===== config.mk =====
export PLATFORM = ihp-sg13g2
export DESIGN_NAME = keypad_event_decoder
export DESIGN_NICKNAME = d
export VERILOG_FILES = /design/src/rtl/keypad_event_decoder.sv
export SDC_FILE = /design/constraint.sdc
export NUM_CORES = 1
export LEC_CHECK = 0
export CORE_MARGIN = 18
export CORE_UTILIZATION = 60
export DETAILED_ROUTE_END_ITERATION = 8
export DONT_BUFFER_PORTS = 1
export GPL_TIMING_DRIVEN = 0
export PLACE_DENSITY = 0.8
export SETUP_SLACK_MARGIN = 0.1
export SYNTH_ARGS = -nofsm -noshare
export SYNTH_HDL_FRONTEND = slang
export SYNTH_SLANG_ARGS = --single-unit

===== constraint.sdc =====
create_clock -name clk_i -period 2.04 [get_ports clk_i]
set_input_delay 0.102 -clock clk_i [delete_from_list [all_inputs] [get_ports clk_i]]
set_output_delay 0.102 -clock clk_i [all_outputs]
set_load 0.01 [all_outputs]

===== src/rtl/keypad_event_decoder.sv =====
// Keypad front end: synchronises, debounces and encodes one-hot key lines into queued events.
// Optional auto-repeat of held digit keys is built when KEYPAD_AUTOREPEAT_EN is defined.
module keypad_event_decoder #(
  parameter int unsigned NUM_DIGITS    = 10,
  parameter int unsigned NUM_FUNC      = 2,
  parameter int unsigned DEBOUNCE_CYC  = 16,
  parameter int unsigned FIFO_DEPTH    = 4,
  parameter int unsigned REPEAT_DELAY  = 64,
  parameter int unsigned REPEAT_PERIOD = 16,
  localparam int unsigned NUM_KEYS     = NUM_DIGITS + NUM_FUNC,
  localparam int unsigned NUM_W        = (NUM_DIGITS > 1) ? $clog2(NUM_DIGITS) : 1,
  localparam int unsigned MODE_W       = (NUM_FUNC > 0) ? $clog2(NUM_FUNC + 1) : 1
) (
  input  logic                clk_i,
  input  logic                rst_i,
  input  logic [NUM_KEYS-1:0] sw_sig_i,
  output logic                evt_valid_o,
  input  logic                evt_ready_i,
  output logic [MODE_W-1:0]   evt_mode_o,
  output logic [NUM_W-1:0]    evt_num_o,
  output logic                err_o,
  output logic                ovf_o,
  output logic                busy_o
);

  localparam int unsigned CNT_W  = $clog2(DEBOUNCE_CYC + 1);
  localparam int unsigned PTR_W  = $clog2(FIFO_DEPTH);
  localparam int unsigned DATA_W = MODE_W + NUM_W;
  localparam logic [CNT_W-1:0] DB_LAST  = CNT_W'(DEBOUNCE_CYC - 1);
  localparam logic [PTR_W:0]   FULL_CNT = (PTR_W + 1)'(FIFO_DEPTH);

  if (DEBOUNCE_CYC < 2 || FIFO_DEPTH < 2 || (FIFO_DEPTH & (FIFO_DEPTH - 1)) != 0 ||
      REPEAT_DELAY < 1 || REPEAT_PERIOD < 1 || NUM_DIGITS < 2 || NUM_FUNC < 1) begin : gBadParams
    $error("keypad_event_decoder: illegal parameter set");
  end

  typedef enum logic [1:0] {IDLE, PRESS_DB, HELD, REL_DB} state_e;

  logic [NUM_KEYS-1:0] sync1_q, sync2_q;
  state_e              state_q;
  logic [NUM_KEYS-1:0] cand_q;
  logic [CNT_W-1:0]    cnt_q;
  logic                push_q;
  logic [MODE_W-1:0]   push_mode_q;
  logic [NUM_W-1:0]    push_num_q;
  logic                err_q;

  logic [MODE_W-1:0]   enc_mode;
  logic [NUM_W-1:0]    enc_num;
  logic                cand_onehot;

  always_ff @(posedge clk_i) begin
    if (rst_i) begin
      sync1_q <= '0;
      sync2_q <= '0;
    end else begin
      sync1_q <= sw_sig_i;
      sync2_q <= sync1_q;
    end
  end

  // Event code of the candidate; only meaningful when it is one-hot.
  always_comb begin
    enc_mode = '0;
    enc_num  = '0;
    for (int i = 0; i < NUM_KEYS; i++) begin
      if (cand_q[i]) begin
        if (i < NUM_DIGITS) enc_num  = NUM_W'(i);
        else                enc_mode = MODE_W'(i - NUM_DIGITS + 1);
      end
    end
  end

  assign cand_onehot = (cand_q != '0) && ((cand_q & (cand_q - 1'b1)) == '0);

`ifdef KEYPAD_AUTOREPEAT_EN
  localparam int unsigned REP_MAX = (REPEAT_DELAY > REPEAT_PERIOD) ? REPEAT_DELAY : REPEAT_PERIOD;
  localparam int unsigned REP_W   = $clog2(REP_MAX + 1);
  localparam logic [REP_W-1:0] REP_FIRST_LAST = REP_W'(REPEAT_DELAY - 1);
  localparam logic [REP_W-1:0] REP_NEXT_LAST  = REP_W'(REPEAT_PERIOD - 1);

  logic [REP_W-1:0] rep_cnt_q;
  logic             rep_first_q;
  logic             rep_ok_q;
  logic             cand_is_digit;

  assign cand_is_digit = cand_onehot && (cand_q[NUM_DIGITS-1:0] != '0);
`endif

  always_ff @(posedge clk_i) begin
    if (rst_i) begin
      state_q     <= IDLE;
      cand_q      <= '0;
      cnt_q       <= '0;
      push_q      <= 1'b0;
      push_mode_q <= '0;
      push_num_q  <= '0;
      err_q       <= 1'b0;
`ifdef KEYPAD_AUTOREPEAT_EN
      rep_cnt_q   <= '0;
      rep_first_q <= 1'b0;
      rep_ok_q    <= 1'b0;
`endif
    end else begin
      push_q <= 1'b0;
      err_q  <= 1'b0;
      unique case (state_q)
        IDLE: begin
          if (sync2_q != '0) begin
            cand_q  <= sync2_q;
            cnt_q   <= CNT_W'(1);
            state_q <= PRESS_DB;
          end
        end
        PRESS_DB: begin
          if (sync2_q == '0) begin
            cnt_q   <= '0;
            state_q <= IDLE;
          end else if (sync2_q != cand_q) begin
            cand_q <= sync2_q;
            cnt_q  <= CNT_W'(1);
          end else if (cnt_q == DB_LAST) begin
            // Accepted: a single key becomes an event, a chord only flags an error.
            if (cand_onehot) begin
              push_q      <= 1'b1;
              push_mode_q <= enc_mode;
              push_num_q  <= enc_num;
            end else begin
              err_q <= 1'b1;
            end
`ifdef KEYPAD_AUTOREPEAT_EN
            rep_ok_q <= cand_is_digit;
`endif
            cnt_q   <= '0;
            state_q <= HELD;
          end else begin
            cnt_q <= cnt_q + 1'b1;
          end
        end
        HELD: begin
          if (sync2_q == '0) begin
            cnt_q   <= CNT_W'(1);
            state_q <= REL_DB;
`ifdef KEYPAD_AUTOREPEAT_EN
            rep_cnt_q   <= '0;
            rep_first_q <= 1'b0;
          end else if (rep_ok_q) begin
            if (rep_cnt_q == (rep_first_q ? REP_NEXT_LAST : REP_FIRST_LAST)) begin
              push_q      <= 1'b1;
              rep_cnt_q   <= '0;
              rep_first_q <= 1'b1;
            end else begin
              rep_cnt_q <= rep_cnt_q + 1'b1;
            end
`endif
          end
        end
        REL_DB: begin
          if (sync2_q != '0) begin
            cnt_q   <= '0;
            state_q <= HELD;
          end else if (cnt_q == DB_LAST) begin
            cnt_q   <= '0;
            state_q <= IDLE;
          end else begin
            cnt_q <= cnt_q + 1'b1;
          end
        end
        default: state_q <= IDLE;
      endcase
    end
  end

  assign busy_o = (state_q != IDLE);
  assign err_o  = err_q;

  logic [DATA_W-1:0] mem_q [FIFO_DEPTH];
  logic [PTR_W-1:0]  wptr_q, rptr_q, rptr_d;
  logic [PTR_W:0]    count_q, count_d, count_after_pop;
  logic              valid_q, ovf_q, ovf_d;
  logic [DATA_W-1:0] head_q, head_d, wdata;
  logic              pop, wr;

  assign wdata = {push_mode_q, push_num_q};

  // A push into a full queue only lands when the same edge also pops the head.
  always_comb begin
    pop             = (count_q != '0) && evt_ready_i;
    wr              = push_q && ((count_q != FULL_CNT) || pop);
    ovf_d           = push_q && (count_q == FULL_CNT) && !pop;
    rptr_d          = pop ? rptr_q + 1'b1 : rptr_q;
    count_after_pop = pop ? count_q - 1'b1 : count_q;
    count_d         = wr ? count_after_pop + 1'b1 : count_after_pop;
    head_d          = '0;
    if (count_after_pop == '0) begin
      if (wr) head_d = wdata;
    end else begin
      head_d = mem_q[rptr_d];
    end
  end

  always_ff @(posedge clk_i) begin
    if (wr) mem_q[wptr_q] <= wdata;
  end

  always_ff @(posedge clk_i) begin
    if (rst_i) begin
      wptr_q  <= '0;
      rptr_q  <= '0;
      count_q <= '0;
      valid_q <= 1'b0;
      head_q  <= '0;
      ovf_q   <= 1'b0;
    end else begin
      if (wr) wptr_q <= wptr_q + 1'b1;
      rptr_q  <= rptr_d;
      count_q <= count_d;
      valid_q <= (count_d != '0);
      head_q  <= head_d;
      ovf_q   <= ovf_d;
    end
  end

  assign evt_valid_o = valid_q;
  assign {evt_mode_o, evt_num_o} = head_q;
  assign ovf_o = ovf_q;

endmodule

Word-level counts from Yosys, hierarchy flattened
Memories as Yosys holds them, arrays and structs flattened.
Index checks and enable logic that the tools add are counted.
{"block": "totals", "regBits": 66, "ramBits": 24, "input_bits": 15, "out_inout_bits": 10, "mem_count": 1}
{"memory": "mem_q", "depth": 4, "word_bits": 6, "read_ports": 1, "rd_ports_with_merged_regs": 0, "write_ports": 1, "line_no": "177", "rtl": "logic [DATA_W-1:0] mem_q [FIFO_DEPTH];"}
{"block": "op_classes", "n_addsub": 6, "n_eq_ne": 14, "n_mux": 39, "bitwise": 5, "reduce_logical": 22}
{"op": "2-to-1 mux 12 bit", "count": 3}
{"op": "2-to-1 mux 4 bit", "count": 8}
{"op": "2-to-1 mux 5 bit", "count": 6}
{"op": "logical NOT 12 bit", "count": 2}
{"op": "case mux 12 bit (2 select lines)", "count": 1}
{"op": "nonzero test 12 bit", "count": 2}
{"op": "case mux 5 bit (4 select lines)", "count": 1}
{"op": "2-to-1 mux 2 bit", "count": 9}
{"op": "bitwise AND 12 bit", "count": 1}
{"op": "2-to-1 mux 6 bit", "count": 2}
{"op": "!= test 12 bit", "count": 1}
{"op": "!= test 3 bit (second input constant)", "count": 4}
{"op": "subtractor 12 x 1 -> 12 bit (second input constant)", "count": 1}
{"op": "AND reduction 5 bit", "count": 2}
{"op": "!= test 2 bit (second input constant)", "count": 4}
{"op": "case mux 2 bit (4 select lines)", "count": 1}
{"op": "2-to-1 mux 1 bit", "count": 6}
{"op": "2-to-1 mux 3 bit", "count": 2}
{"op": "nonzero test 3 bit", "count": 2}
{"op": "adder 5 x 1 -> 5 bit (second input constant)", "count": 1}
{"op": "== test 5 x 4 -> 1 bit (second input constant)", "count": 1}
{"op": "logical AND 1 bit", "count": 5}
{"op": "OR reduction 5 bit", "count": 1}
{"op": "adder 2 x 1 -> 2 bit (second input constant)", "count": 2}
{"op": "other kinds (13)", "count": 18}

Logic depth before layout (Yosys ltp)
Gate-level depths: netlist of run 1.
{"block": "depth", "ltp_word": 9, "mapped_depth": 8, "mapped_depth_nobuf": 5}

Worst setup path after synthesis of run 1
Ideal clock, no wire load.
{"block": "synth_path", "kind": "register to register", "from": "register cand_q[2]", "to": "register push_num_q[0]", "setup_ps": 122, "arrival_ps": 1276, "slack_ps": 642, "stages_incl_launch_ff": 7, "path_buffers": 1, "path_cell_list": "dfrbpq_1 buf_8 xor2_1 nor4_2 nand4_1 nor4_2 mux2_1"}
{"block": "synth_between", "elab_chain_len": 8, "elab_cells_between_ends": 16}
{"element": "start: declaration", "line_no": "41", "rtl": "logic [NUM_KEYS-1:0] cand_q;"}
{"element": "start signal: assignment", "line_no": "110", "rtl": "cand_q <= sync2_q;"}
{"element": "start signal: assignment", "line_no": "120", "rtl": "cand_q <= sync2_q;"}
{"element": "parallel branches: the longest is 8 deep, another holds subtractor 12 x 1 -> 12 bit"}
{"element": "end signal: assignment", "line_no": "127", "rtl": "push_num_q <= enc_num;"}
{"element": "end: declaration", "line_no": "45", "rtl": "logic [NUM_W-1:0] push_num_q;"}
Several ways; the timed one is not identified.
A chain may end at the register's enable or synchronous reset.

Worst setup path after layout of run 1
{"block": "layout_path", "from": "register cand_q[2]", "to": "register push_num_q[3]"}
{"block": "layout_between", "elab_chain_len": 5, "elab_cells_between_ends": 8}
{"element": "subtractor 12 x 1 -> 12 bit", "line_no": "74", "rtl": "assign cand_onehot = (cand_q != '0) && ((cand_q & (cand_q - 1'b1)) == '0);"}
{"element": "bitwise AND 12 bit", "line_no": "74"}
{"element": "logical NOT 12 bit", "line_no": "74"}
{"element": "logical AND 1 bit", "line_no": "74"}
{"element": "AND reduction 5 bit (no line) (*)"}
Mark *: on every way between the ends. The rest lies on a longest branch, timed or not.

==> impl_metrics.yaml, run 1 <==
cts:
  clk_path_buf_depth: 2
  cts_setup_buffers: 0
  cts.sinks: 90
  clock_latency_ns: 0.34
  cts_tree: "done"
  clockRootBuffer: "buf_4"
  ctsHtreeMaxLevel: 4
  cts-buffers-inserted: 17
  clk_pin_slew_worst_paths_ns: 0.04
timing:
  finalCritPeriodShare_pct: 82.2
  fin_crit_ns: 1.68
  timing.fmax_mhz: 597
  timing.setup.tns_ns: 0
  drv_fanout: 1
  slew_violations: 0
  hold_ws_ns: 0.0603
  hold_viol: 0
  rsz0062_at_grt: "no"
  slew_headroom_pct: 74.6
  worst_pin_slew_ns: 0.637
  setup_viol: 0
  skew_ns: 0.00655
pwr:
  ir_drop_mv: 9.59
  power.switching_uw: 564
  p_sw_share_pct: 15.2
  combPwrFrac_pct: 6.2
  total_power_uw: 3700
  clock_power_share_pct: 27.9
  sequentialPowerShare_pct: 65.8
  powerDensity_nw_per_um2: 382
  p_int_uw: 3140
  leakagePower_uw: 0.286
run_status:
  status: "finished, violations left"
  failed_checks: "max-fanout violations"
drt:
  routed_wl_um: 12600
  drc_errors: 0
  antenna_left: 0
  drt_iter0_markers: 189
  avgViaCountPerCell: 5.68
  drt_first_pass_iters: 4
  wl_per_cell_um: 21.5
  num_vias: 3344
layout:
  final_cell_mix: "dfrbpq_1, tiehi, nor2b_1"
  finalNetCount: 600
  drive_above_1_share_pct: 6.28
  areaGrowthSynthToFinish_pct: 17.1
  num_antenna_cells: 0
min_path:
  hold_path.startpoint: "evt_ready_i"
  hold_depth: 4
  hp-class: "primary input to flop"
placement:
  gp_congestion: 0.470
  port_buffers: 0
  hpwl_um: 9440
die:
  nWellTaps: 0
  rows: 30
  die_w_um: 153
  die_h_um: 153
  dieArea_um2: 23500
  start_util_pct: 62.2
  core_um2: 13300
  io_pins: 25
worst_setup_path:
  r2r_slack_ns: 0.36
  cp.arrival_ns: 1.89
  path_cells: "buf_8, xor2_1, nor4_2, nand4_1, nor4_2, mux2_1"
  crit_required_ns: 2.26
  crit_slowest_cell: "nor4_2"
  max_stage_delay_ns: 0.43
  path_common_cell: "nor4_2"
  startpoint: "cand_q[2]"
  r2r_cells: 6
  critPathMaxFanout: 8
  start_kind: "flop"
  crit_type: "flop to flop"
  r2r-start: "cand_q[2]"
  crit_path_end_kind: "flop"
logic_synthesis:
  avgSynthCellArea_um2: 18.5
  yosysSeqAreaShare_pct: 53.3
  synthFlopType: "dfrbpq_1"
  syn_area_um2: 8270
  ys_ff_latch: 90
  yosysWarnings: 1
  ys_types: 37
  netlist_instances: 446
global_route:
  grt_overflow: 0
  grt_pass1_wl_um: 21000
  grt_pass1_vias: 3328
  antenna_found_initial: 0
  grt_usage_pct: 7.88
  grt_max_degree: 17
flow_run:
  cap_viol_max_count: 0
[final timing paths]
kind                   end
min              rptr_q[0]
max reg2reg  push_num_q[3]
max          push_num_q[3]
min reg2reg     sync2_q[0]
[power by group through the flow]
stage	Sequential, uW	Clock [uW]	Combinational (uW)
6_report	2440	1030	231
5_1_grt	2440	1130	255
3_5_place_dp	2460	0	211
4_1_cts	2440	1060	227
3_3_place_gp	2460	0	200
2_1_floorplan	2460	0	174
[critical path, delay by kind of cell (launching register included)]
kind                   cells  cell delay, ns
AND/OR/NAND/NOR            3            0.93
buffers and inverters      1            0.09
XOR/XNOR                   1            0.11
multiplexers               1            0.25
flip-flops                 1            0.18
[routing by layer]
metal	part of all wire [%]	wire length [um]	GRT usage [%]	vias up
Metal1	-	-	-	1780
Metal4	4.5	564	0.117	0
Metal3	38	4750	10.3	118
Metal5	0	0	0	-
Metal2	58	7340	22.6	1446
[flip-flops by register name, indices dropped and copies added, names as in the netlist]
signal,count
mem_q,24
cand_q,12
sync1_q,12
sync2_q,12
head_q,6
cnt_q,5
push_num_q,4
count_q,3
push_mode_q,2
rptr_q,2
state_q,2
wptr_q,2
err_o,1
evt_valid_o,1
ovf_o,1
push_q,1
[area by class of cell]
| type | count | area (um2) |
|---|---|---|
| plain buffers | 34 | 359 |
| clock buffers | 17 | 392 |
| clock inverters | 6 | 32.7 |
| fillers | 567 | 3600 |
| inverters | 24 | 132 |
| multi-input cells | 297 | 3360 |
| flip-flops and latches | 90 | 4410 |
| tie cells | 90 | 653 |
| repair buffers | 31 | 343 |
[what timing repair did]
action,4_1_cts,5_1_grt
endpoints found under the setup margin,0,0
endpoints found under the hold margin,14,0
resized for setup,0,0
hold buffers,13,0
[kinds of logic after synthesis]
kind of cell / Yosys count / share of synthesized area (%)
AO/OA/AOI/OAI: 63 / 7.35
XOR/XNOR: 19 / 3.34
buffers and inverters: 58 / 5.95
flip-flops: 90 / 53.3
multiplexers: 45 / 9.90
other: 1 / 0.0878
AND/OR/NAND/NOR: 170 / 20.0
[per-stage QoR]
step,worst slack (ns),std cells,instance area (um2),utilization [%]
after detailed placement,0.383,553,9040,68.1
after global routing,0.155,589,9680,72.9
after global placement,0.405,535,8910,67.1
after CTS,0.354,589,9680,72.9
final,0.364,589,9680,72.9
after floorplan,0.642,535,8910,-
[synth_stat cells, types with 2 or more instances]
| library cell | number | area share (%) |
|---|---|---|
| nand4_1 | 4 | 0.53 |
| nand3_1 | 11 | 1.2 |
| nor2b_1 | 56 | 6.1 |
| buf_1 | 20 | 1.8 |
| a221oi_1 | 5 | 0.88 |
| a22oi_1 | 3 | 0.39 |
| and2_1 | 5 | 0.55 |
| or4_1 | 2 | 0.35 |
| nand2_1 | 18 | 1.6 |
| or3_1 | 3 | 0.46 |
| nor4_2 | 4 | 1.1 |
| nor4_1 | 8 | 1.1 |
| nand2b_1 | 7 | 0.77 |
| inv_1 | 23 | 1.5 |
| dlygate4sd2_1 | 3 | 0.53 |
| or2_1 | 3 | 0.33 |
| a21oi_1 | 29 | 3.2 |
| xnor2_1 | 5 | 0.88 |
| buf_2 | 3 | 0.33 |
| nor3_1 | 12 | 1.3 |
| o21ai_1 | 25 | 2.7 |
| buf_8 | 3 | 0.86 |
| dfrbpq_1 | 90 | 53 |
| and3_1 | 14 | 2.2 |
| xor2_1 | 14 | 2.5 |
| mux2_1 | 44 | 9.7 |
| nand3b_1 | 3 | 0.46 |
| nor2_1 | 16 | 1.4 |
| buf_4 | 5 | 0.88 |
Power figures use the tool's default switching activity.
==> run 2: changes to the inputs <==
--- a/config.mk
+++ b/config.mk
@@ -6,11 +6,11 @@
 export NUM_CORES = 1
 export LEC_CHECK = 0
 export CORE_MARGIN = 18
-export CORE_UTILIZATION = 60
+export CORE_UTILIZATION = 56
 export DETAILED_ROUTE_END_ITERATION = 8
 export DONT_BUFFER_PORTS = 1
 export GPL_TIMING_DRIVEN = 0
-export PLACE_DENSITY = 0.8
+export PLACE_DENSITY = 0.79
 export SETUP_SLACK_MARGIN = 0.1
 export SYNTH_ARGS = -nofsm -noshare
 export SYNTH_HDL_FRONTEND = slang
==> constraint.sdc (replaced) <==
create_clock -name clk_i -period 1.48 [get_ports clk_i]
set_input_delay 0.074 -clock clk_i [delete_from_list [all_inputs] [get_ports clk_i]]
set_output_delay 0.074 -clock clk_i [all_outputs]
set_load 0.01 [all_outputs]
==> impl_metrics.yaml, run 2 (synthesized netlist as in run 1, its figures left out) <==
run_status:
  status: "finished, violations left"
  failed_checks: "max-fanout violations"
die:
  core_um2: 14200
  rows: 31
  dieArea_um2: 24800
  io_pins: 25
  start_util_pct: 58.3
  die_h_um: 157
  die_w_um: 157
  nWellTaps: 0
worst_setup_path:
  crit_path_end_kind: "flop"
  max_stage_delay_ns: 0.22
  cpLargestDelayFamily: "simple AND/OR/NAND/NOR gates"
  crit_slowest_cell: "nor4_2"
  path_buf_inv: 3
  path_cells: "buf_8, xor2_1, nor4_2, buf_1, nand4_1, nor4_2, buf_8, mux2_1"
  crit_required_ns: 1.70
  cp.arrival_ns: 1.63
  start_kind: "flop"
  critPathMaxFanout: 7
  crit_type: "flop to flop"
layout:
  drive_above_1_share_pct: 11.1
  finalNetCount: 615
  largest_reg_flops: 24
  final_cell_mix: "dfrbpq_1, tiehi, nor2b_1"
  areaGrowthSynthToFinish_pct: 21.6
  multiInputGateArea_um2: 3410
  top_register: "mem_q"
  fillers: 629
  num_antenna_cells: 0
  seq_area_um2: 4410
  final_cells: 604
  final_util_pct: 70.9
placement:
  gp_congestion: 0.473
  port_buffers: 0
  hpwl_um: 9570
  dp_cells: 553
timing:
  timing.setup.tns_ns: 0
  skew_ns: 0.00507
  drv_fanout: 1
  hold_viol: 0
  slew_violations: 0
  finalCritPeriodShare_pct: 95.6
  fin_crit_ns: 1.41
  hold_ws_ns: 0.0289
  slew_headroom_pct: 85.2
  timing.fmax_mhz: 707
  worst_pin_slew_ns: 0.371
  rsz0062_at_grt: "yes"
  setup_viol: 0
global_route:
  antenna_found_initial: 0
  grt_usage_pct: 7.72
  grt_pass1_wl_um: 21600
  grt_overflow: 0
  grt_max_degree: 17
  grt_pass1_vias: 3375
flow_run:
  cap_viol_max_count: 0
pwr:
  total_power_uw: 5120
  ir_drop_mv: 9.30
  leakagePower_uw: 0.322
  powerDensity_nw_per_um2: 510
drt:
  drt_first_pass_iters: 4
  num_vias: 3392
  drt_iter0_markers: 239
  avgViaCountPerCell: 5.62
  antenna_left: 0
  drc_errors: 0
  wl_per_cell_um: 21.9
  routed_wl_um: 13300
cts:
  ctsHtreeMaxLevel: 4
  clock_latency_ns: 0.34
  cts_tree: "done"
  clk_pin_slew_worst_paths_ns: 0.04
  cts-buffers-inserted: 17
  cts.sinks: 90
  clockRootBuffer: "buf_4"
  clk_path_buf_depth: 2
min_path:
  hp-class: "primary input to flop"
-- run 2: area by class of cell --
| type | instances | share of cell area (%) |
|---|---|---|
| tie cells | 90 | 6.50 |
| inverters | 24 | 1.32 |
| clock inverters | 6 | 0.325 |
| repair buffers | 46 | 5.83 |
| multi-input cells | 297 | 34.0 |
| clock buffers | 17 | 3.90 |
| flip-flops and latches | 90 | 43.9 |
| plain buffers | 34 | 4.26 |
-- run 2: where the power goes --
group          internal, uW  switching, uW
sequential             3340           20.8
combinational           177            172
clock                   827            587
-- run 2: worst paths after layout --
check	start	to	slack (ns)	depth (start not counted)
worst max-delay path	cand_q[2]	push_num_q[3]	0.07	8
worst min-delay path	evt_ready_i	rptr_q[0]	0.03	4
worst max register to register	cand_q[2]	push_num_q[3]	0.07	8
worst min register to register	sync1_q[11]	sync2_q[11]	0.26	1
-- run 2: through the flow --
| stage | setup WS [ns] | cell area (um2) |
|---|---|---|
| finish | 0.0656 | 10000 |
| floorplan | 0.116 | 8920 |
| CTS | 0.0655 | 9860 |
| global route | 0.00659 | 10000 |
| global placement | -0.158 | 8920 |
| detailed placement | -0.188 | 9050 |
-- run 2: per-layer routing --
layer	vias up	part of all wire (%)	wire (um)	GRT usage, %
Metal3	126	37	4920	10.3
Metal5	-	0	0	0
Metal4	0	6.2	825	0.148
Metal1	1813	-	-	-
Metal2	1453	57	7510	21.8
-- run 2: worst min-delay path, cell delays in order --
cell and delay (ns):
buf_1 0.08, nor2b_1 0.09, xnor2_1 0.07, nor2_1 0.03
-- run 2: repair_timing --
action / CTS / global route
resized for setup: 16 / 27
endpoints found under the setup margin: 27 / 52
endpoints found under the hold margin: 13 / 0
pin swaps: 6 / 14
setup buffers: 9 / 6
hold buffers: 13 / 0
